**src/rtl/mem_port_arbiter_if.sv**
```systemverilog
// Bundle of the fetch, load/store and memory-side signals of the unified memory port arbiter.
// slave is the arbiter's view; master is the view of the requesters and the memory.
interface mem_port_arbiter_if #(
    parameter int ADDR_W = 10,
    parameter int DATA_W = 32
);
    logic              fetch_req;
    logic [ADDR_W-1:0] fetch_addr;
    logic              fetch_flush;
    logic              fetch_gnt;
    logic              fetch_rvalid;
    logic [DATA_W-1:0] fetch_rdata;

    logic              data_req;
    logic              data_we;
    logic [ADDR_W-1:0] data_addr;
    logic [DATA_W-1:0] data_wdata;
    logic              data_gnt;
    logic              data_rvalid;
    logic [DATA_W-1:0] data_rdata;
    logic              data_err;

    logic [ADDR_W-1:0] mem_addr;
    logic              mem_we;
    logic [DATA_W-1:0] mem_wdata;
    logic [DATA_W-1:0] mem_rdata;

    modport slave (
        input  fetch_req, fetch_addr, fetch_flush,
        input  data_req, data_we, data_addr, data_wdata,
        input  mem_rdata,
        output fetch_gnt, fetch_rvalid, fetch_rdata,
        output data_gnt, data_rvalid, data_rdata, data_err,
        output mem_addr, mem_we, mem_wdata
    );

    modport master (
        output fetch_req, fetch_addr, fetch_flush,
        output data_req, data_we, data_addr, data_wdata,
        output mem_rdata,
        input  fetch_gnt, fetch_rvalid, fetch_rdata,
        input  data_gnt, data_rvalid, data_rdata, data_err,
        input  mem_addr, mem_we, mem_wdata
    );
endinterface

```
**src/rtl/mem_port_arbiter.sv**
```systemverilog
// Shares one memory port between instruction fetch and load/store, data having priority.
// Define MEM_ARB_STARVE_GUARD_EN to force a fetch grant after MAX_DATA_STREAK data grants.
module mem_port_arbiter #(
    parameter int ADDR_W          = 10,
    parameter int DATA_W          = 32,
    parameter int MAX_DATA_STREAK = 4
) (
    input  logic              clk,
    input  logic              rst_n,
    mem_port_arbiter_if.slave bus
);

    typedef enum logic {
        OWN_FETCH = 1'b0,
        OWN_DATA  = 1'b1
    } owner_e;

    typedef struct packed {
        logic   valid;
        owner_e owner;
        logic   is_read;
        logic   err;
    } ret_t;

    logic              guard_force;
    logic              fetch_acc;
    logic              data_acc;
    logic              data_misal;

    logic [ADDR_W-1:0] mem_addr_q, mem_addr_d;
    logic              mem_we_q, mem_we_d;
    logic [DATA_W-1:0] mem_wdata_q, mem_wdata_d;
    ret_t              ret_q, ret_d;
    logic              fetch_rvalid_q, fetch_rvalid_d;
    logic [DATA_W-1:0] fetch_rdata_q, fetch_rdata_d;
    logic              data_rvalid_q, data_rvalid_d;
    logic              data_err_q, data_err_d;
    logic [DATA_W-1:0] data_rdata_q, data_rdata_d;

    if (MAX_DATA_STREAK < 1) begin : g_cfg_check
        $error("MAX_DATA_STREAK must be at least 1");
    end

`ifdef MEM_ARB_STARVE_GUARD_EN
    localparam int CNT_W = $clog2(MAX_DATA_STREAK + 1);

    logic [CNT_W-1:0] streak_q, streak_d;

    // Saturates so a flushed cycle at the limit cannot wrap the count.
    always_comb begin
        streak_d = streak_q;
        if (!bus.fetch_req || fetch_acc) begin
            streak_d = '0;
        end else if (data_acc && (streak_q != CNT_W'(MAX_DATA_STREAK))) begin
            streak_d = streak_q + CNT_W'(1);
        end
    end

    always_ff @(posedge clk) begin
        if (!rst_n) begin
            streak_q <= '0;
        end else begin
            streak_q <= streak_d;
        end
    end

    assign guard_force = (streak_q == CNT_W'(MAX_DATA_STREAK)) && bus.fetch_req && !bus.fetch_flush;
`else
    assign guard_force = 1'b0;
`endif

    assign data_acc   = rst_n && bus.data_req && !guard_force;
    assign fetch_acc  = rst_n && bus.fetch_req && !bus.fetch_flush && (!bus.data_req || guard_force);
    assign data_misal = |bus.data_addr[1:0];

    assign bus.data_gnt  = data_acc;
    assign bus.fetch_gnt = fetch_acc;

    always_comb begin
        mem_addr_d  = mem_addr_q;
        mem_we_d    = 1'b0;
        mem_wdata_d = mem_wdata_q;
        ret_d       = '0;
        if (fetch_acc) begin
            mem_addr_d    = bus.fetch_addr & ~ADDR_W'(3);
            ret_d.valid   = 1'b1;
            ret_d.owner   = OWN_FETCH;
            ret_d.is_read = 1'b1;
        end else if (data_acc) begin
            ret_d.valid   = 1'b1;
            ret_d.owner   = OWN_DATA;
            ret_d.is_read = !bus.data_we;
            ret_d.err     = data_misal;
            // Misaligned accesses never reach the port, which also keeps byte+3 inside the array.
            if (!data_misal) begin
                mem_addr_d  = bus.data_addr;
                mem_we_d    = bus.data_we;
                mem_wdata_d = bus.data_wdata;
            end
        end
    end

    always_comb begin
        fetch_rvalid_d = ret_q.valid && (ret_q.owner == OWN_FETCH) && !bus.fetch_flush;
        fetch_rdata_d  = fetch_rdata_q;
        if (ret_q.valid && (ret_q.owner == OWN_FETCH)) begin
            fetch_rdata_d = bus.mem_rdata;
        end
        data_rvalid_d = ret_q.valid && (ret_q.owner == OWN_DATA) && (ret_q.is_read || ret_q.err);
        data_err_d    = ret_q.valid && (ret_q.owner == OWN_DATA) && ret_q.err;
        data_rdata_d  = data_rdata_q;
        if (data_rvalid_d) begin
            data_rdata_d = ret_q.err ? '0 : bus.mem_rdata;
        end
    end

    always_ff @(posedge clk) begin
        if (!rst_n) begin
            mem_addr_q     <= '0;
            mem_we_q       <= 1'b0;
            mem_wdata_q    <= '0;
            ret_q          <= '0;
            fetch_rvalid_q <= 1'b0;
            fetch_rdata_q  <= '0;
            data_rvalid_q  <= 1'b0;
            data_err_q     <= 1'b0;
            data_rdata_q   <= '0;
        end else begin
            mem_addr_q     <= mem_addr_d;
            mem_we_q       <= mem_we_d;
            mem_wdata_q    <= mem_wdata_d;
            ret_q          <= ret_d;
            fetch_rvalid_q <= fetch_rvalid_d;
            fetch_rdata_q  <= fetch_rdata_d;
            data_rvalid_q  <= data_rvalid_d;
            data_err_q     <= data_err_d;
            data_rdata_q   <= data_rdata_d;
        end
    end

    assign bus.mem_addr     = mem_addr_q;
    assign bus.mem_we       = mem_we_q;
    assign bus.mem_wdata    = mem_wdata_q;
    assign bus.fetch_rvalid = fetch_rvalid_q;
    assign bus.fetch_rdata  = fetch_rdata_q;
    assign bus.data_rvalid  = data_rvalid_q;
    assign bus.data_err     = data_err_q;
    assign bus.data_rdata   = data_rdata_q;

endmodule

```
**src/flat_wrapper.sv**
```systemverilog
// flat-port wrapper written by rule: the top's interface ports become plain ports
module mem_port_arbiter_flat 
#(
    parameter int ADDR_W          = 10,
    parameter int DATA_W          = 32,
    parameter int MAX_DATA_STREAK = 4
)
  (clk, rst_n, bus_fetch_req, bus_fetch_addr, bus_fetch_flush, bus_data_req, bus_data_we, bus_data_addr, bus_data_wdata, bus_mem_rdata, bus_fetch_gnt, bus_fetch_rvalid, bus_fetch_rdata, bus_data_gnt, bus_data_rvalid, bus_data_rdata, bus_data_err, bus_mem_addr, bus_mem_we, bus_mem_wdata);
  mem_port_arbiter_if #(.ADDR_W(ADDR_W), .DATA_W(DATA_W)) bus_i ();
  input  logic clk;
  input  logic rst_n;
  input wire logic [$bits(bus_i.fetch_req)-1:0] bus_fetch_req;
  input wire logic [$bits(bus_i.fetch_addr)-1:0] bus_fetch_addr;
  input wire logic [$bits(bus_i.fetch_flush)-1:0] bus_fetch_flush;
  input wire logic [$bits(bus_i.data_req)-1:0] bus_data_req;
  input wire logic [$bits(bus_i.data_we)-1:0] bus_data_we;
  input wire logic [$bits(bus_i.data_addr)-1:0] bus_data_addr;
  input wire logic [$bits(bus_i.data_wdata)-1:0] bus_data_wdata;
  input wire logic [$bits(bus_i.mem_rdata)-1:0] bus_mem_rdata;
  output wire logic [$bits(bus_i.fetch_gnt)-1:0] bus_fetch_gnt;
  output wire logic [$bits(bus_i.fetch_rvalid)-1:0] bus_fetch_rvalid;
  output wire logic [$bits(bus_i.fetch_rdata)-1:0] bus_fetch_rdata;
  output wire logic [$bits(bus_i.data_gnt)-1:0] bus_data_gnt;
  output wire logic [$bits(bus_i.data_rvalid)-1:0] bus_data_rvalid;
  output wire logic [$bits(bus_i.data_rdata)-1:0] bus_data_rdata;
  output wire logic [$bits(bus_i.data_err)-1:0] bus_data_err;
  output wire logic [$bits(bus_i.mem_addr)-1:0] bus_mem_addr;
  output wire logic [$bits(bus_i.mem_we)-1:0] bus_mem_we;
  output wire logic [$bits(bus_i.mem_wdata)-1:0] bus_mem_wdata;
  assign bus_i.fetch_req = bus_fetch_req;
  assign bus_i.fetch_addr = bus_fetch_addr;
  assign bus_i.fetch_flush = bus_fetch_flush;
  assign bus_i.data_req = bus_data_req;
  assign bus_i.data_we = bus_data_we;
  assign bus_i.data_addr = bus_data_addr;
  assign bus_i.data_wdata = bus_data_wdata;
  assign bus_i.mem_rdata = bus_mem_rdata;
  assign bus_fetch_gnt = bus_i.fetch_gnt;
  assign bus_fetch_rvalid = bus_i.fetch_rvalid;
  assign bus_fetch_rdata = bus_i.fetch_rdata;
  assign bus_data_gnt = bus_i.data_gnt;
  assign bus_data_rvalid = bus_i.data_rvalid;
  assign bus_data_rdata = bus_i.data_rdata;
  assign bus_data_err = bus_i.data_err;
  assign bus_mem_addr = bus_i.mem_addr;
  assign bus_mem_we = bus_i.mem_we;
  assign bus_mem_wdata = bus_i.mem_wdata;
  mem_port_arbiter #(.ADDR_W(ADDR_W), .DATA_W(DATA_W), .MAX_DATA_STREAK(MAX_DATA_STREAK)) u_core (.clk(clk), .rst_n(rst_n), .bus(bus_i));
endmodule
```
**config.mk**
```make
export PLATFORM = asap7
export DESIGN_NAME = mem_port_arbiter_flat
export DESIGN_NICKNAME = d
export VERILOG_FILES = /design/src/rtl/mem_port_arbiter_if.sv /design/src/rtl/mem_port_arbiter.sv /design/src/flat_wrapper.sv
export SDC_FILE = /design/constraint.sdc
export NUM_CORES = 1
export LEC_CHECK = 0
export ABC_AREA = 0
export BUFFER_PORTS_ARGS = -buffer_cell BUFx2_ASAP7_75t_R
export CAP_MARGIN = 20
export CORE_MARGIN = 1
export CORE_UTILIZATION = 54
export CORNER = WC
export CTS_CLUSTER_DIAMETER = 20
export CTS_CLUSTER_SIZE = 20
export DETAILED_ROUTE_END_ITERATION = 10
export PLACE_DENSITY_LB_ADDON = 0.05
export RECOVER_POWER = 25
export SLEW_MARGIN = 25
export SYNTH_ARGS = -nofsm -noshare
export SYNTH_HDL_FRONTEND = slang
export SYNTH_SLANG_ARGS = --single-unit
```
**constraint.sdc**
```tcl
# times in ps, capacitances in fF
create_clock -name clk -period 910 [get_ports clk]
set_clock_uncertainty 20 [all_clocks]
set_input_delay 182 -clock clk [delete_from_list [all_inputs] [get_ports clk]]
set_output_delay 182 -clock clk [all_outputs]
set_load 1 [all_outputs]
```
**asap7_excerpts/config.mk**
```make
# Some lines of asap7/config.mk
# The design's config.mk overrides what is set with ?=.
export DONT_USE_CELLS          = *x1p*_ASAP7* *xp*_ASAP7*
export DONT_USE_CELLS          += SDF* ICG*
export PLACE_DENSITY ?= 0.60
export MIN_ROUTING_LAYER       ?= M2
export MIN_CLK_ROUTING_LAYER   ?= M4
export MAX_ROUTING_LAYER       ?= M7
```
**asap7_excerpts/tech.lef**
```lef
# Some lines of asap7/lef/asap7_tech_1x_201209.lef
LAYER M2
  TYPE ROUTING ;
  DIRECTION HORIZONTAL ;
  WIDTH 0.018 ;
  PITCH 0.045 0.036 ;
END M2
LAYER M3
  TYPE ROUTING ;
  DIRECTION VERTICAL ;
  PITCH 0.036 ;
  WIDTH 0.018 ;
END M3
LAYER M4
  TYPE ROUTING ;
  DIRECTION HORIZONTAL ;
  PITCH 0.048 ;
  WIDTH 0.024 ;
END M4
LAYER M5
  TYPE ROUTING ;
  DIRECTION VERTICAL ;
  PITCH 0.048 ;
  WIDTH 0.024 ;
END M5
LAYER M6
  TYPE ROUTING ;
  DIRECTION HORIZONTAL ;
  PITCH 0.064 ;
  WIDTH 0.032 ;
END M6
LAYER M7
  TYPE ROUTING ;
  DIRECTION VERTICAL ;
  PITCH 0.064 ;
  WIDTH 0.032 ;
  TYPE ROUTING ;
  DIRECTION VERTICAL ;
END M7
# Some lines of asap7/lef/asap7sc7p5t_28_R_1x_220121a.lef
SITE asap7sc7p5t
  CLASS CORE ;
  SIZE 0.054 BY 0.270 ;
END asap7sc7p5t
```
**asap7_excerpts/setRC.tcl**
```tcl
# Some lines of asap7/setRC.tcl
# kohm/um and fF/um, for estimates until the routed wires are extracted.
set_layer_rc -layer M2 -resistance 4.62311E-02 -capacitance 1.84542E-01
set_layer_rc -layer M3 -resistance 3.63251E-02 -capacitance 1.53955E-01
set_layer_rc -layer M4 -resistance 2.03083E-02 -capacitance 1.89434E-01
set_layer_rc -layer M5 -resistance 1.93005E-02 -capacitance 1.71593E-01
set_layer_rc -layer M6 -resistance 1.18619E-02 -capacitance 1.76146E-01
set_layer_rc -layer M7 -resistance 1.25311E-02 -capacitance 1.47030E-01
set_wire_rc -signal -resistance 3.23151E-02 -capacitance 1.73323E-01
set_wire_rc -clock -resistance 5.13971E-02 -capacitance 1.44549E-01
```
**asap7_excerpts/cells.lib**
```liberty
/* Parts of the Liberty data used for synthesis and timing (excerpt, values as in the source).
   Cells: for some kinds of gate, the type with the most total area after synthesis of run 1. It
   also covers part of the worst setup path after synthesis of run 1. Some of that path's arcs have
   their delay table, with only the index points near the path's slews and loads. Further tables are
   examples, with their first few index points only. Units and nominal conditions, the same in each
   file, are given once. Everything else is left out. */
/* asap7/lib/NLDM/asap7sc7p5t_AO_RVT_SS_nldm_211120.lib.gz */
library (asap7sc7p5t_AO_RVT_SS_nldm_211120) {
  delay_model : table_lookup;
  capacitive_load_unit (1,ff);
  leakage_power_unit : "1pW";
  time_unit : "1ps";
  voltage_unit : "1V";
  input_threshold_pct_fall : 50;
  input_threshold_pct_rise : 50;
  nom_temperature : 100;
  nom_voltage : 0.63;
  output_threshold_pct_fall : 50;
  output_threshold_pct_rise : 50;
  slew_lower_threshold_pct_fall : 10;
  slew_lower_threshold_pct_rise : 10;
  slew_upper_threshold_pct_fall : 90;
  slew_upper_threshold_pct_rise : 90;
  operating_conditions (PVT_0P63V_100C) {
    process : 1;
    temperature : 100;
    voltage : 0.63;
  }
  power_lut_template (power_template_7x7_x1) {
    variable_1 : input_transition_time;
    variable_2 : total_output_net_capacitance;
  }
  cell (AO21x1_ASAP7_75t_R) {
    area : 0.08748;
    leakage_power () {
      value : 1595.57;
    }
    pin (Y) {
      direction : output;
      function : "(A1 * A2) + (B)";
      internal_power () {
        related_pin : "B";
        when : "(!A1 * !A2)";
        rise_power (power_template_7x7_x1) {
          index_1 ("5, 10, 20");
          index_2 ("0.72, 1.44, 2.88");
          values ( \
            "0.0825674, 0.085276, 0.087346", \
            "0.0801757, 0.0829891, 0.0852547", \
            "0.0757783, 0.0782676, 0.0810863" \
          );
        }
      }
    }
    pin (A1) {
      direction : input;
      capacitance : 0.514506;
      rise_capacitance : 0.514506;
      fall_capacitance : 0.50706;
    }
    pin (A2) {
      direction : input;
      capacitance : 0.528252;
      rise_capacitance : 0.528014;
      fall_capacitance : 0.528252;
    }
    pin (B) {
      direction : input;
      capacitance : 0.529141;
      rise_capacitance : 0.525341;
      fall_capacitance : 0.529141;
    }
  }
}
/* asap7/lib/NLDM/asap7sc7p5t_INVBUF_RVT_SS_nldm_220122.lib.gz */
library (asap7sc7p5t_INVBUF_RVT_SS_nldm_211120) {
  lu_table_template (delay_template_7x7_x1) {
    variable_1 : input_net_transition;
    variable_2 : total_output_net_capacitance;
  }
  cell (BUFx2_ASAP7_75t_R) {
    area : 0.0729;
    leakage_power () {
      value : 1885.9;
    }
    pin (Y) {
      direction : output;
      function : "A";
      timing () {
        related_pin : "A";
        timing_sense : positive_unate;
        timing_type : combinational;
        cell_rise (delay_template_7x7_x1) {
          index_1 ("20, 40");
          index_2 ("2.88, 5.76");
          values ( \
            "35.1704, 44.8399", \
            "41.9959, 51.6744" \
          );
        }
      }
    }
    pin (A) {
      direction : input;
      capacitance : 0.5065;
      rise_capacitance : 0.5065;
      fall_capacitance : 0.506375;
    }
  }
  cell (INVx1_ASAP7_75t_R) {
    area : 0.04374;
    leakage_power () {
      value : 707.158;
    }
    pin (Y) {
      direction : output;
      function : "!A";
      timing () {
        related_pin : "A";
        timing_sense : negative_unate;
        timing_type : combinational;
        cell_rise (delay_template_7x7_x1) {
          index_1 ("5, 10, 20");
          index_2 ("0.72, 1.44, 2.88");
          values ( \
            "9.93603, 14.6233, 23.8787", \
            "11.7055, 16.4251, 25.6911", \
            "15.21, 20.0288, 29.3156" \
          );
        }
      }
    }
    pin (A) {
      direction : input;
      capacitance : 0.578766;
      rise_capacitance : 0.578766;
      fall_capacitance : 0.578112;
    }
  }
}
/* asap7/lib/NLDM/asap7sc7p5t_OA_RVT_SS_nldm_211120.lib.gz */
library (asap7sc7p5t_OA_RVT_SS_nldm_211120) {
  cell (OA211x2_ASAP7_75t_R) {
    area : 0.11664;
    leakage_power () {
      value : 2244.72;
    }
    pin (Y) {
      direction : output;
      function : "(A1 * B * C) + (A2 * B * C)";
    }
    pin (A1) {
      direction : input;
      capacitance : 0.452518;
      rise_capacitance : 0.450054;
      fall_capacitance : 0.452518;
    }
    pin (A2) {
      direction : input;
      capacitance : 0.481403;
      rise_capacitance : 0.481403;
      fall_capacitance : 0.480953;
    }
    pin (B) {
      direction : input;
      capacitance : 0.364942;
      rise_capacitance : 0.364942;
      fall_capacitance : 0.359935;
    }
    pin (C) {
      direction : input;
      capacitance : 0.375156;
      rise_capacitance : 0.375156;
      fall_capacitance : 0.368269;
    }
  }
}
/* asap7/lib/NLDM/asap7sc7p5t_SEQ_RVT_SS_nldm_220123.lib */
library (asap7sc7p5t_SEQ_RVT_SS_nldm_220123) {
  power_lut_template (passive_power_template_7x1) {
    variable_1 : input_transition_time;
  }
  cell (DFFHQNx1_ASAP7_75t_R) {
    area : 0.2916;
    leakage_power () {
      value : 3148.24;
    }
    pin (QN) {
      direction : output;
      function : "IQN";
    }
    pin (CLK) {
      direction : input;
      capacitance : 0.446638;
      rise_capacitance : 0.446567;
      fall_capacitance : 0.446638;
      internal_power () {
        when : "(!D * !QN)";
        fall_power (passive_power_template_7x1) {
          index_1 ("5, 10");
          values ( \
            "0.451302, 0.449199" \
          );
        }
      }
    }
    pin (D) {
      direction : input;
      capacitance : 0.524726;
      rise_capacitance : 0.524726;
      fall_capacitance : 0.518657;
    }
    ff (IQN,IQNN) {
      clocked_on : "CLK";
      next_state : "!D";
    }
  }
}
/* asap7/lib/NLDM/asap7sc7p5t_SIMPLE_RVT_SS_nldm_211120.lib.gz */
library (asap7sc7p5t_SIMPLE_RVT_SS_nldm_211120) {
  lu_table_template (delay_template_7x7_x1) {
    variable_1 : input_net_transition;
    variable_2 : total_output_net_capacitance;
  }
  cell (AND4x1_ASAP7_75t_R) {
    area : 0.10206;
    pin (Y) {
      direction : output;
      function : "(A * B * C * D)";
      timing () {
        related_pin : "D";
        timing_sense : positive_unate;
        timing_type : combinational;
        cell_rise (delay_template_7x7_x1) {
          index_1 ("20, 40, 80");
          index_2 ("0.72, 1.44, 2.88");
          values ( \
            "46.4281, 52.9465, 63.9305", \
            "49.7909, 56.275, 67.2258", \
            "55.1889, 61.8948, 73.0476" \
          );
        }
      }
    }
    pin (A) {
      direction : input;
      capacitance : 0.553061;
      rise_capacitance : 0.552403;
      fall_capacitance : 0.553061;
    }
    pin (B) {
      direction : input;
      capacitance : 0.510941;
      rise_capacitance : 0.510941;
      fall_capacitance : 0.502132;
    }
    pin (C) {
      direction : input;
      capacitance : 0.507309;
      rise_capacitance : 0.507309;
      fall_capacitance : 0.496968;
    }
    pin (D) {
      direction : input;
      capacitance : 0.526481;
      rise_capacitance : 0.526481;
      fall_capacitance : 0.514802;
    }
  }
}
```
## Use of the excerpt's cells after synthesis of run 1

Instances and area:

| library cell | number | total area (µm²) |
|---|---|---|
| DFFHQNx1 | 114 | 33.242 |
| AO21x1 | 74 | 6.474 |
| INVx1 | 117 | 5.118 |
| BUFx2 | 67 | 4.884 |
| OA211x2 | 32 | 3.732 |
| AND4x1 | 2 | 0.204 |
| types not in the excerpt (12) | 132 | 13.209 |
| all cells | 538 | 66.864 |

## Slew, load and delay along the worst setup path after synthesis of run 1

Ideal clock, no wire load.

| launch | value |
|---|---|
| path type | in2out |
| input arrival | 182.0 ps |

Arcs:

| library cell | timing arc | transitions | slew at the input (ps) | fanout | load capacitance (fF) | arc delay (ps) |
|---|---|---|---|---|---|---|
| INVx1 | A->Y | fall->rise | 0.0 | 3 | 1.58 | 13.7 |
| AND4x1 | D->Y | rise->rise | 26.0 | 2 | 1.42 | 53.8 |
| BUFx2 | A->Y | rise->rise | 32.7 | 10 | 4.85 | 46.1 |

| at the end point | value |
|---|---|
| data arrival time | 295.6 ps |
| required time | 708.0 ps |
| path slack | 412.4 ps |

==> results.json, run 1 <==
{
  "run_status": "finished with violations",
  "violations": "slew limit",
  "finalWeightedCongestion": 0.552,
  "totalNegativeSetupSlack_ps": 0,
  "setup-violations-final": 0,
  "mostFrequentLayoutCell": "BUFx2_ASAP7_75t_R",
  "adder_cell_share_of_the_synthesized_area_pct": 0,
  "tightest_slew_ps": 411,
  "placement.io_buffers": 199,
  "routed-via-count": 4966,
  "maxSlewViolCount": 37,
  "insertion_delay_ps": 120,
  "groute.usage.overall_pct": 10.2,
  "antenna_cells": 0,
  "dp.final_hpwl_um": 999,
  "postSynthNetCount": 628,
  "number_of_register_bits_inferred_by_synthesis": 114,
  "timing.critical_path.arrival_ps": 698,
  "cts_clock_pin_slew_for_the_worst_setup_and_hold_paths_ps": 20,
  "start_util_pct": 55.9,
  "final_layout_size_suffix_gt1_share_pct": 42.5,
  "layout.cells.most_common_list": "BUFx2_ASAP7_75t_R, INVx1_ASAP7_75t_R, DFFHQNx1_ASAP7_75t_R",
  "clkSinkCount": 114,
  "cts_repair_resize_count": 0,
  "parity_gate_share_of_the_synthesized_area_counting_xor_and_xnor_cells_pct": 0,
  "syn-cell-area_um2": 66.9,
  "final-hold-violation-count": 0,
  "final_net_count": 750,
  "filler_cell_count": 653,
  "instances_no_fill": 753,
  "post-route-cell-area_um2": 81.2,
  "min_path_type": "reg2reg",
  "relSlewSlack_pct": -28.5,
  "tritoncts": "done",
  "h-tree-depth": 4,
  "synth.yosys.seq_area_share_pct": 49.7,
  "synth_cell_types": 18,
  "required_ps": 998,
  "wirelength_mm": 1.43,
  "grt_start_max_net_pins": 67,
  "criticalPathCategory": "reg2reg",
  "cts.repair_timing.setup_buffer_count": 0,
  "post_synth_and_or_nand_nor_area_fraction_pct": 7.81,
  "hold_buffers": 0,
  "synth.yosys.warnings": 1,
  "synthToLayoutAreaGrowth_pct": 21.4,
  "cts_buffers": 17,
  "finalCritPeriodShare_pct": 67.1,
  "cellPowerDensity_mw_per_mm2": 3490,
  "ant_nets": 0,
  "first_global_vias": 4890,
  "leakagePower_nw": 1090,
  "vdd_ir_drop_max_mv": 2.70,
  "dpl_cell_area_um2": 75.9,
  "place_inst": 719,
  "wl_per_cell_um": 1.90,
  "timing.critical_path.to_type": "flop",
  "worstPathMaxFanout": 36,
  "postSynthCellCount": 538,
  "timing.fmax_mhz": 1640,
  "syn_avg_cell_area_um2": 0.124,
  "fin_worst_hold_slack_ps": 57.1,
  "min_period_ps": 610,
  "cap_violations": 0,
  "rows": 40,
  "die_width_um": 13.1,
  "die_h_um": 13.1,
  "grt_setup_unrepaired": "false",
  "drt_iter0_drc": 108,
  "drt-pass1-iter-count": 3,
  "ioPinCount": 202,
  "synth_comb_area_leader": "compound AO/OA/AOI/OAI gates",
  "grt_remaining_overflow": 0,
  "drc_markers": 0,
  "cts-root-to-sink-buffers": 2,
  "synthesized_area_fraction_occupied_by_ao_oa_aoi_and_oai_cells_pct": 22.7,
  "clock_tree.root_cell": "BUFx4_ASAP7_75t_R",
  "dieArea_um2": 172,
  "route.detailed.vias_per_inst": 6.59,
  "grt_pass1_wl_mm": 2.29,
  "area_of_the_core_region_um2": 120,
  "critical_path.startpoint_type": "flop"
}
power by group:
part / switching, mW / total (mW) / internal, mW
Sequential: 0.00191 / 0.126 / 0.124
Clock: 0.0450 / 0.129 / 0.0837
Combinational: 0.0125 / 0.0288 / 0.0155
stage by stage:
step	total power [mW]	worst slack, ps	util [%]
6_report	0.283	300	67.9
3_3_place_gp	0.158	243	63.5
2_1_floorplan	0.149	412	-
5_1_grt	0.291	268	67.9
4_1_cts	0.284	244	67.7
3_5_place_dp	0.158	244	63.5
path summary, 6_finish.rpt:
check / depth (start not counted) / slack [ps] / endpoint / startpoint
min reg2reg: 1 / 57 / u_core.bus.data_rvalid / u_core.ret_q[1]
max reg2reg: 3 / 300 / u_core.bus.fetch_rdata[2] / u_core.ret_q[2]
max: 3 / 300 / u_core.bus.fetch_rdata[2] / u_core.ret_q[2]
min: 1 / 57 / u_core.bus.data_rvalid / u_core.ret_q[1]
registers in the layout, indices dropped and copies added, names as in the netlist:
signal                   cells
u_core.bus.mem_addr         10
u_core.ret_q                 4
u_core.bus.fetch_rvalid      1
u_core.bus.data_err          1
u_core.bus.fetch_rdata      32
u_core.bus.mem_wdata        32
u_core.bus.data_rdata       32
u_core.bus.mem_we            1
u_core.bus.data_rvalid       1
cells by family (layout without fill, tap and decap cells):
logic type | count (synthesis) | after routing
AO/OA/AOI/OAI | 149 | 149
buffers and inverters | 218 | 353
flip-flops | 114 | 114
AND/OR/NAND/NOR | 57 | 57
synth_stat cells:
| cell | count | share of area (%) |
|---|---|---|
| DFFHQNx1_ASAP7_75t_R | 114 | 50 |
| AND4x1_ASAP7_75t_R | 2 | 0.31 |
| AOI21x1_ASAP7_75t_R | 1 | 0.17 |
| OA211x2_ASAP7_75t_R | 32 | 5.6 |
| AO21x1_ASAP7_75t_R | 74 | 9.7 |
| AND5x2_ASAP7_75t_R | 1 | 0.44 |
| OA21x2_ASAP7_75t_R | 1 | 0.15 |
| NAND2x1_ASAP7_75t_R | 2 | 0.26 |
| OR2x2_ASAP7_75t_R | 2 | 0.26 |
| AO21x2_ASAP7_75t_R | 1 | 0.15 |
| NOR2x1_ASAP7_75t_R | 3 | 0.39 |
| AO32x1_ASAP7_75t_R | 40 | 7.0 |
| BUFx2_ASAP7_75t_R | 67 | 7.3 |
| BUFx3_ASAP7_75t_R | 30 | 3.9 |
| INVx1_ASAP7_75t_R | 117 | 7.7 |
| AND3x1_ASAP7_75t_R | 35 | 4.6 |
| AND2x2_ASAP7_75t_R | 12 | 1.6 |
| BUFx6f_ASAP7_75t_R | 4 | 0.87 |
area by class of cell:
type | instances | area [um^2] | share of cell area [%]
repair buffers | 204 | 15.0 | 18.5
well taps | 80 | 2.33 | 2.87
multi-input cells | 206 | 20.4 | 25.1
flip-flops and latches | 114 | 33.2 | 40.9
clock inverters | 1 | 0.0729 | 0.0898
clock buffers | 31 | 5.00 | 6.16
inverters | 117 | 5.13 | 6.32
worst max-delay path, stage by stage (launching register included):
cell and delay (ps):
DFFHQNx1_ASAP7_75t_R 247, NAND2x1_ASAP7_75t_R 152, BUFx2_ASAP7_75t_R 101, OA211x2_ASAP7_75t_R 67
per-layer routing:
metal  wire length (um)  vias up  track usage, %
M7                    0        -               0
M1                    -     1954               -
M5                  125        0            6.50
M4                  182      134            6.71
M2                  498     2523            19.7
M3                  624      355            18.1
M6                    0        0               0
Note: power is estimated with default switching activity, not from simulation.
==> inputs of run 2 (changes only) <==
Settings changed: ABC_AREA 0 to 1, CORE_UTILIZATION 54 to 46.
Clock period 910 ps to 560 ps, I/O delays scaled along.
==> run 2 against run 1 <==
Cell area rose by 16%; final cell count rose by 17%; first-iteration DRC count fell by 38%; register-to-register slack got worse by 160 ps; the flow still finishes with violations (slew limit); sequential power rose by 64%; hold slack got worse by 51 ps; core utilization fell by 7.6 points; flip-flop and latch count did not move; wire length rose by 5.7%; highest routed layer unchanged; critical path depth rose by 5.
==> results.json, run 2 <==
{
  "run_status": "finished with violations",
  "violations": "slew limit",
  "timing.critical_path.arrival_ps": 534,
  "wirelength_mm": 1.51,
  "groute.usage.overall_pct": 8.86,
  "routed-via-count": 5208,
  "multi_input_gate_area_in_the_final_layout_um2": 30.6,
  "die_h_um": 14.6,
  "tritoncts": "done",
  "cts_clock_pin_slew_for_the_worst_setup_and_hold_paths_ps": 20,
  "dieArea_um2": 214,
  "insertion_delay_ps": 120,
  "die_width_um": 14.6,
  "area_of_the_core_region_um2": 156,
  "final_net_count": 866,
  "clock_tree.root_cell": "BUFx4_ASAP7_75t_R",
  "timing.fmax_mhz": 2120,
  "final_layout_size_suffix_gt1_share_pct": 46.3,
  "synth_cell_types": 20,
  "synth.yosys.warnings": 1,
  "netlist_top_cells_area": "DFFHQNx1_ASAP7_75t_R, OA21x2_ASAP7_75t_R, AOI21x1_ASAP7_75t_R",
  "tightest_slew_ps": 404,
  "syn-cell-area_um2": 73.2,
  "cts_repair_resize_count": 0,
  "clkSinkCount": 114,
  "timing.critical_path.to_type": "flop",
  "vdd_ir_drop_max_mv": 2.19,
  "cts-root-to-sink-buffers": 2,
  "wl_per_cell_um": 1.72,
  "regArea_um2": 33.2,
  "mostFrequentLayoutCell": "BUFx2_ASAP7_75t_R",
  "use_m2_pct": 17.9,
  "grt_remaining_overflow": 0,
  "leakagePower_nw": 1240,
  "h-tree-depth": 4,
  "async_set_or_reset_flop_fraction_in_the_synthesized_netlist_pct": 0,
  "start_util_pct": 46.9,
  "min_period_ps": 472,
  "timing.reg2reg.worst_path_depth": 7,
  "totalNegativeSetupSlack_ps": 0,
  "synth.yosys.seq_area_share_pct": 45.4,
  "placement.io_buffers": 199,
  "criticalPathCategory": "in2reg",
  "r2r_setup_slack_ps": 140,
  "m4_usage_pct": 5.23,
  "grt_start_max_net_pins": 46,
  "critPathLaunch": "bus_data_addr[1]",
  "grt_setup_unrepaired": "false",
  "worst_r2r_startpoint": "u_core.ret_q[2]",
  "place_inst": 828,
  "finalWeightedCongestion": 0.563,
  "setup_ws_ps": 88.3,
  "top_usage_layer": "M2",
  "first_global_vias": 5113,
  "drt_iter0_drc": 67,
  "relSlewSlack_pct": -26.2,
  "cellPowerDensity_mw_per_mm2": 5040,
  "layout.cells.most_common_list": "BUFx2_ASAP7_75t_R, INVx1_ASAP7_75t_R, DFFHQNx1_ASAP7_75t_R",
  "ant_nets": 0,
  "rows": 46,
  "synthToLayoutAreaGrowth_pct": 28.7,
  "instances_no_fill": 878,
  "critical_path.startpoint_type": "input port",
  "min_path_cells": 3,
  "postSynthCellCount": 558,
  "detailedPlace.worstSlack_ps": 110,
  "filler_cell_count": 900,
  "min_path_type": "in2reg",
  "ioPinCount": 202,
  "final-hold-violation-count": 0,
  "number_of_register_bits_inferred_by_synthesis": 114,
  "drc_markers": 0,
  "cts_buffers": 17,
  "maxSlewViolCount": 46,
  "hp-start": "bus_data_wdata[14]",
  "cap_violations": 0,
  "setup-violations-final": 0,
  "grt_util_m3_pct": 15.4,
  "finalCritPeriodShare_pct": 84.2,
  "route.detailed.vias_per_inst": 5.93,
  "synth.cells.most_frequent": "INVx1_ASAP7_75t_R, DFFHQNx1_ASAP7_75t_R, OA21x2_ASAP7_75t_R",
  "grt_pass1_wl_mm": 2.37,
  "synth.largest_area_cell": "DFFHQNx1_ASAP7_75t_R",
  "postSynthNetCount": 648,
  "worstPathMaxFanout": 29,
  "antenna_cells": 0,
  "syn_avg_cell_area_um2": 0.131,
  "synth.top_cell.area_share_pct": 45.4,
  "required_ps": 623,
  "postSynth.topFlopCell": "DFFHQNx1_ASAP7_75t_R",
  "synth_most_common_cell": "INVx1_ASAP7_75t_R",
  "dp.final_hpwl_mm": 1.15,
  "cts.repair_timing.setup_buffer_count": 0,
  "drt-pass1-iter-count": 2
}
==> run 2: cell types whose count changed after synthesis, moves of 25 or more <==
cell,delta
OA211x2_ASAP7_75t_R,-32
OA21x2_ASAP7_75t_R,+63
AND3x1_ASAP7_75t_R,-33
AO21x1_ASAP7_75t_R,-72
AO32x1_ASAP7_75t_R,-40
NOR2x1_ASAP7_75t_R,+25
AOI21x1_ASAP7_75t_R,+48
OAI21x1_ASAP7_75t_R,+40
BUFx2_ASAP7_75t_R,-47
==> run 2: path summary, 6_finish.rpt <==
check                                                 to
worst max-delay path             u_core.bus.mem_wdata[7]
worst min-delay path            u_core.bus.mem_wdata[14]
worst max register to register  u_core.bus.data_rdata[5]
worst min register to register    u_core.bus.mem_addr[2]
==> run 2: cell type report <==
cell class | count | area share (%)
Timing Repair Buffer | 233 | 18.1
Sequential cell | 114 | 35.3
Clock inverter | 3 | 0.232
Tap cell | 92 | 2.85
Inverter | 133 | 6.24
Clock buffer | 26 | 4.87
Multi-Input combinational cell | 277 | 32.5
==> run 2: report_power, final <==
group	internal, mW	switching (mW)
Combinational	0.0329	0.0306
Sequential	0.203	0.00401
Clock	0.131	0.0727
Total	0.367	0.107
==> run 2: metal layers <==
layer / vias to the layer above / share of wire, % / wire length [um]
M1: 2165 / - / -
M2: 2639 / 37 / 555
M3: 280 / 43 / 658
M4: 124 / 11 / 168
M5: 0 / 8.6 / 130
M6: 0 / 0 / 0
M7: - / 0 / 0
==> run 2: metrics by stage <==
| stage | power (mW) | instance area (um^2) | util [%] | hold WS [ps] |
|---|---|---|---|---|
| after global placement | 0.274 | 88.2 | 56.4 | 55.8 |
| after detailed placement | 0.275 | 88.2 | 56.4 | 56.2 |
| after global routing | 0.490 | 94.2 | 60.3 | 0.124 |
| after floorplan | 0.253 | 73.2 | - | 54.1 |
| final | 0.475 | 94.2 | 60.3 | 6.19 |
| after CTS | 0.477 | 93.1 | 59.6 | 0.272 |
==> run 2: timing repair <==
action	in CTS	in global routing
hold buffers	2	19
hold endpoints to repair	2	19
endpoints found under the setup margin	0	0
==> run 2: worst max-delay path, cell delays in order <==
cell and delay, ps:
BUFx2_ASAP7_75t_R 19, INVx1_ASAP7_75t_R 11, NAND2x1_ASAP7_75t_R 99, NOR2x2_ASAP7_75t_R 42, INVx1_ASAP7_75t_R 40, BUFx2_ASAP7_75t_R 125, OAI21x1_ASAP7_75t_R 42, AOI21x1_ASAP7_75t_R 31
==> run 2: logic make-up after synthesis <==
logic type | synth area share [%]
compound gates | 29.1
simple gates | 12.8
flops | 45.4
buf+inv | 12.7
==> inputs of run 3 (changes only) <==
Clock period 560 ps to 410 ps, I/O delays scaled along.
==> run 3 against run 2 <==
The flow now finishes without violations; critical path depth fell by 2; final cell count grew 12%; register-to-register slack lost 93 ps; hold slack improved by 0.65 ps; via count is 10% higher; global-route usage grew 0.35 points; die area did not move; critical path type is now in2out; critical endpoint is now bus_data_gnt; highest routed layer unchanged.
==> results.json, run 3 (synthesis results as in run 2) <==
{
  "routed-via-count": 5732,
  "area_of_the_core_region_um2": 156,
  "drt_iter0_drc": 61,
  "totalNegativeSetupSlack_ps": 0,
  "min_path_type": "in2reg",
  "fin_worst_hold_slack_ps": 6.84,
  "synthToLayoutAreaGrowth_pct": 40.2,
  "critical_path.startpoint_type": "input port",
  "drt-pass1-iter-count": 4,
  "cts_buffers": 17,
  "grt_setup_unrepaired": "false",
  "die_width_um": 14.6,
  "h-tree-depth": 4,
  "finalWeightedCongestion": 0.575,
  "grt_pass1_wl_mm": 2.51,
  "timing.fmax_mhz": 2520,
  "first_global_vias": 5500,
  "tritoncts": "done",
  "timing.reg2reg.worst_path_depth": 8,
  "post-route-cell-area_um2": 103,
  "clkSinkCount": 114,
  "min_path_cells": 5,
  "timing.critical_path.arrival_ps": 294,
  "leakagePower_nw": 1360,
  "final-hold-violation-count": 0,
  "run_status": "complete, no violations",
  "cellPowerDensity_mw_per_mm2": 6600,
  "cap_violations": 0,
  "setup_ws_ps": 13.9,
  "maxSlewViolCount": 0,
  "antenna_cells": 0,
  "die_h_um": 14.6,
  "dieArea_um2": 214,
  "insertion_delay_ps": 120,
  "required_ps": 308,
  "tightest_slew_ps": 192,
  "detailedPlace.worstSlack_ps": 0.389,
  "relSlewSlack_pct": 40.1,
  "dp.final_hpwl_mm": 1.17,
  "drc_markers": 0,
  "wirelength_mm": 1.63,
  "clock_tree.root_cell": "BUFx4_ASAP7_75t_R",
  "final_net_count": 972,
  "final_layout_size_suffix_gt1_share_pct": 53.0,
  "worstPathMaxFanout": 10,
  "filler_cell_count": 831,
  "mostFrequentLayoutCell": "BUFx2_ASAP7_75t_R",
  "wl_per_cell_um": 1.65,
  "vdd_ir_drop_max_mv": 2.72,
  "dpl_cell_area_um2": 89.0,
  "finalCritPeriodShare_pct": 96.6,
  "route.detailed.vias_per_inst": 5.83,
  "timing.critical_path.to_type": "primary output",
  "criticalPathCategory": "in2out",
  "setup-violations-final": 0,
  "groute.usage.overall_pct": 9.21,
  "multi_input_gate_area_in_the_final_layout_um2": 30.6,
  "totalPowerFinal_mw": 0.677,
  "grt_remaining_overflow": 0,
  "grt_start_max_net_pins": 67,
  "cts-root-to-sink-buffers": 2,
  "rows": 46,
  "cts_clock_pin_slew_for_the_worst_setup_and_hold_paths_ps": 20,
  "ioPinCount": 202,
  "layout.cells.most_common_list": "BUFx2_ASAP7_75t_R, INVx1_ASAP7_75t_R, DFFHQNx1_ASAP7_75t_R",
  "ant_nets": 0,
  "regArea_um2": 33.2,
  "min_period_ps": 396,
  "start_util_pct": 46.9,
  "placement.io_buffers": 199
}
## run 3: path summary, 6_finish.rpt
check / slack [ps] / to / start
hold / removal: 7 / u_core.bus.mem_we / bus_data_addr[0]
hold reg to reg: 56 / u_core.bus.mem_addr[5] / u_core.bus.mem_addr[5]
setup / recovery: 14 / bus_data_gnt / bus_data_req
setup reg to reg: 47 / u_core.bus.data_rdata[30] / u_core.ret_q[2]
## run 3: final cells by class
class                      instances  share of cell area [%]
clock buffer                      28                    4.91
clock inverter                     1                  0.0710
inverter                         133                    5.75
multi-input combinational        277                    29.8
sequential                       114                    32.4
tap                               92                    2.61
timing repair buffer             339                    24.4
## run 3: power breakdown
group	internal (mW)	switching [mW]	total, mW
sequential	0.277	0.00552	0.283
clock	0.194	0.0997	0.294
combinational	0.0540	0.0459	0.101
## run 3: timing repair
action	4_1_cts	5_1_grt
gates resized for setup	1	1
setup buffers	0	0
endpoints found under the hold margin	47	67
hold buffers	59	61
setup endpoints to repair	1	1
## run 3: metrics by stage
stage          instances  utilization [%]
2_1_floorplan        558                -
3_3_place_gp         835             57.0
3_5_place_dp         835             57.0
4_1_cts              923             63.0
5_1_grt              984             65.7
6_report             984             65.7
## run 3: worst max-delay path, stage by stage
cell	delay [ps]
BUFx2_ASAP7_75t_R	24
BUFx2_ASAP7_75t_R	37
NAND2x1_ASAP7_75t_R	34
BUFx4f_ASAP7_75t_R	53
INVx1_ASAP7_75t_R	27
BUFx2_ASAP7_75t_R	36
## run 3: routing by layer
layer  routed length [um]  vias to the layer above  track usage, %  part of all wire (%)
M1                      -                     2377               -                     -
M3                    757                      301            17.2                    46
M7                      0                        -               0                     0
M4                    172                      115            4.91                    11
M5                     99                        0            4.54                   6.1
M6                      0                        0               0                     0
M2                    599                     2939            18.8                    37
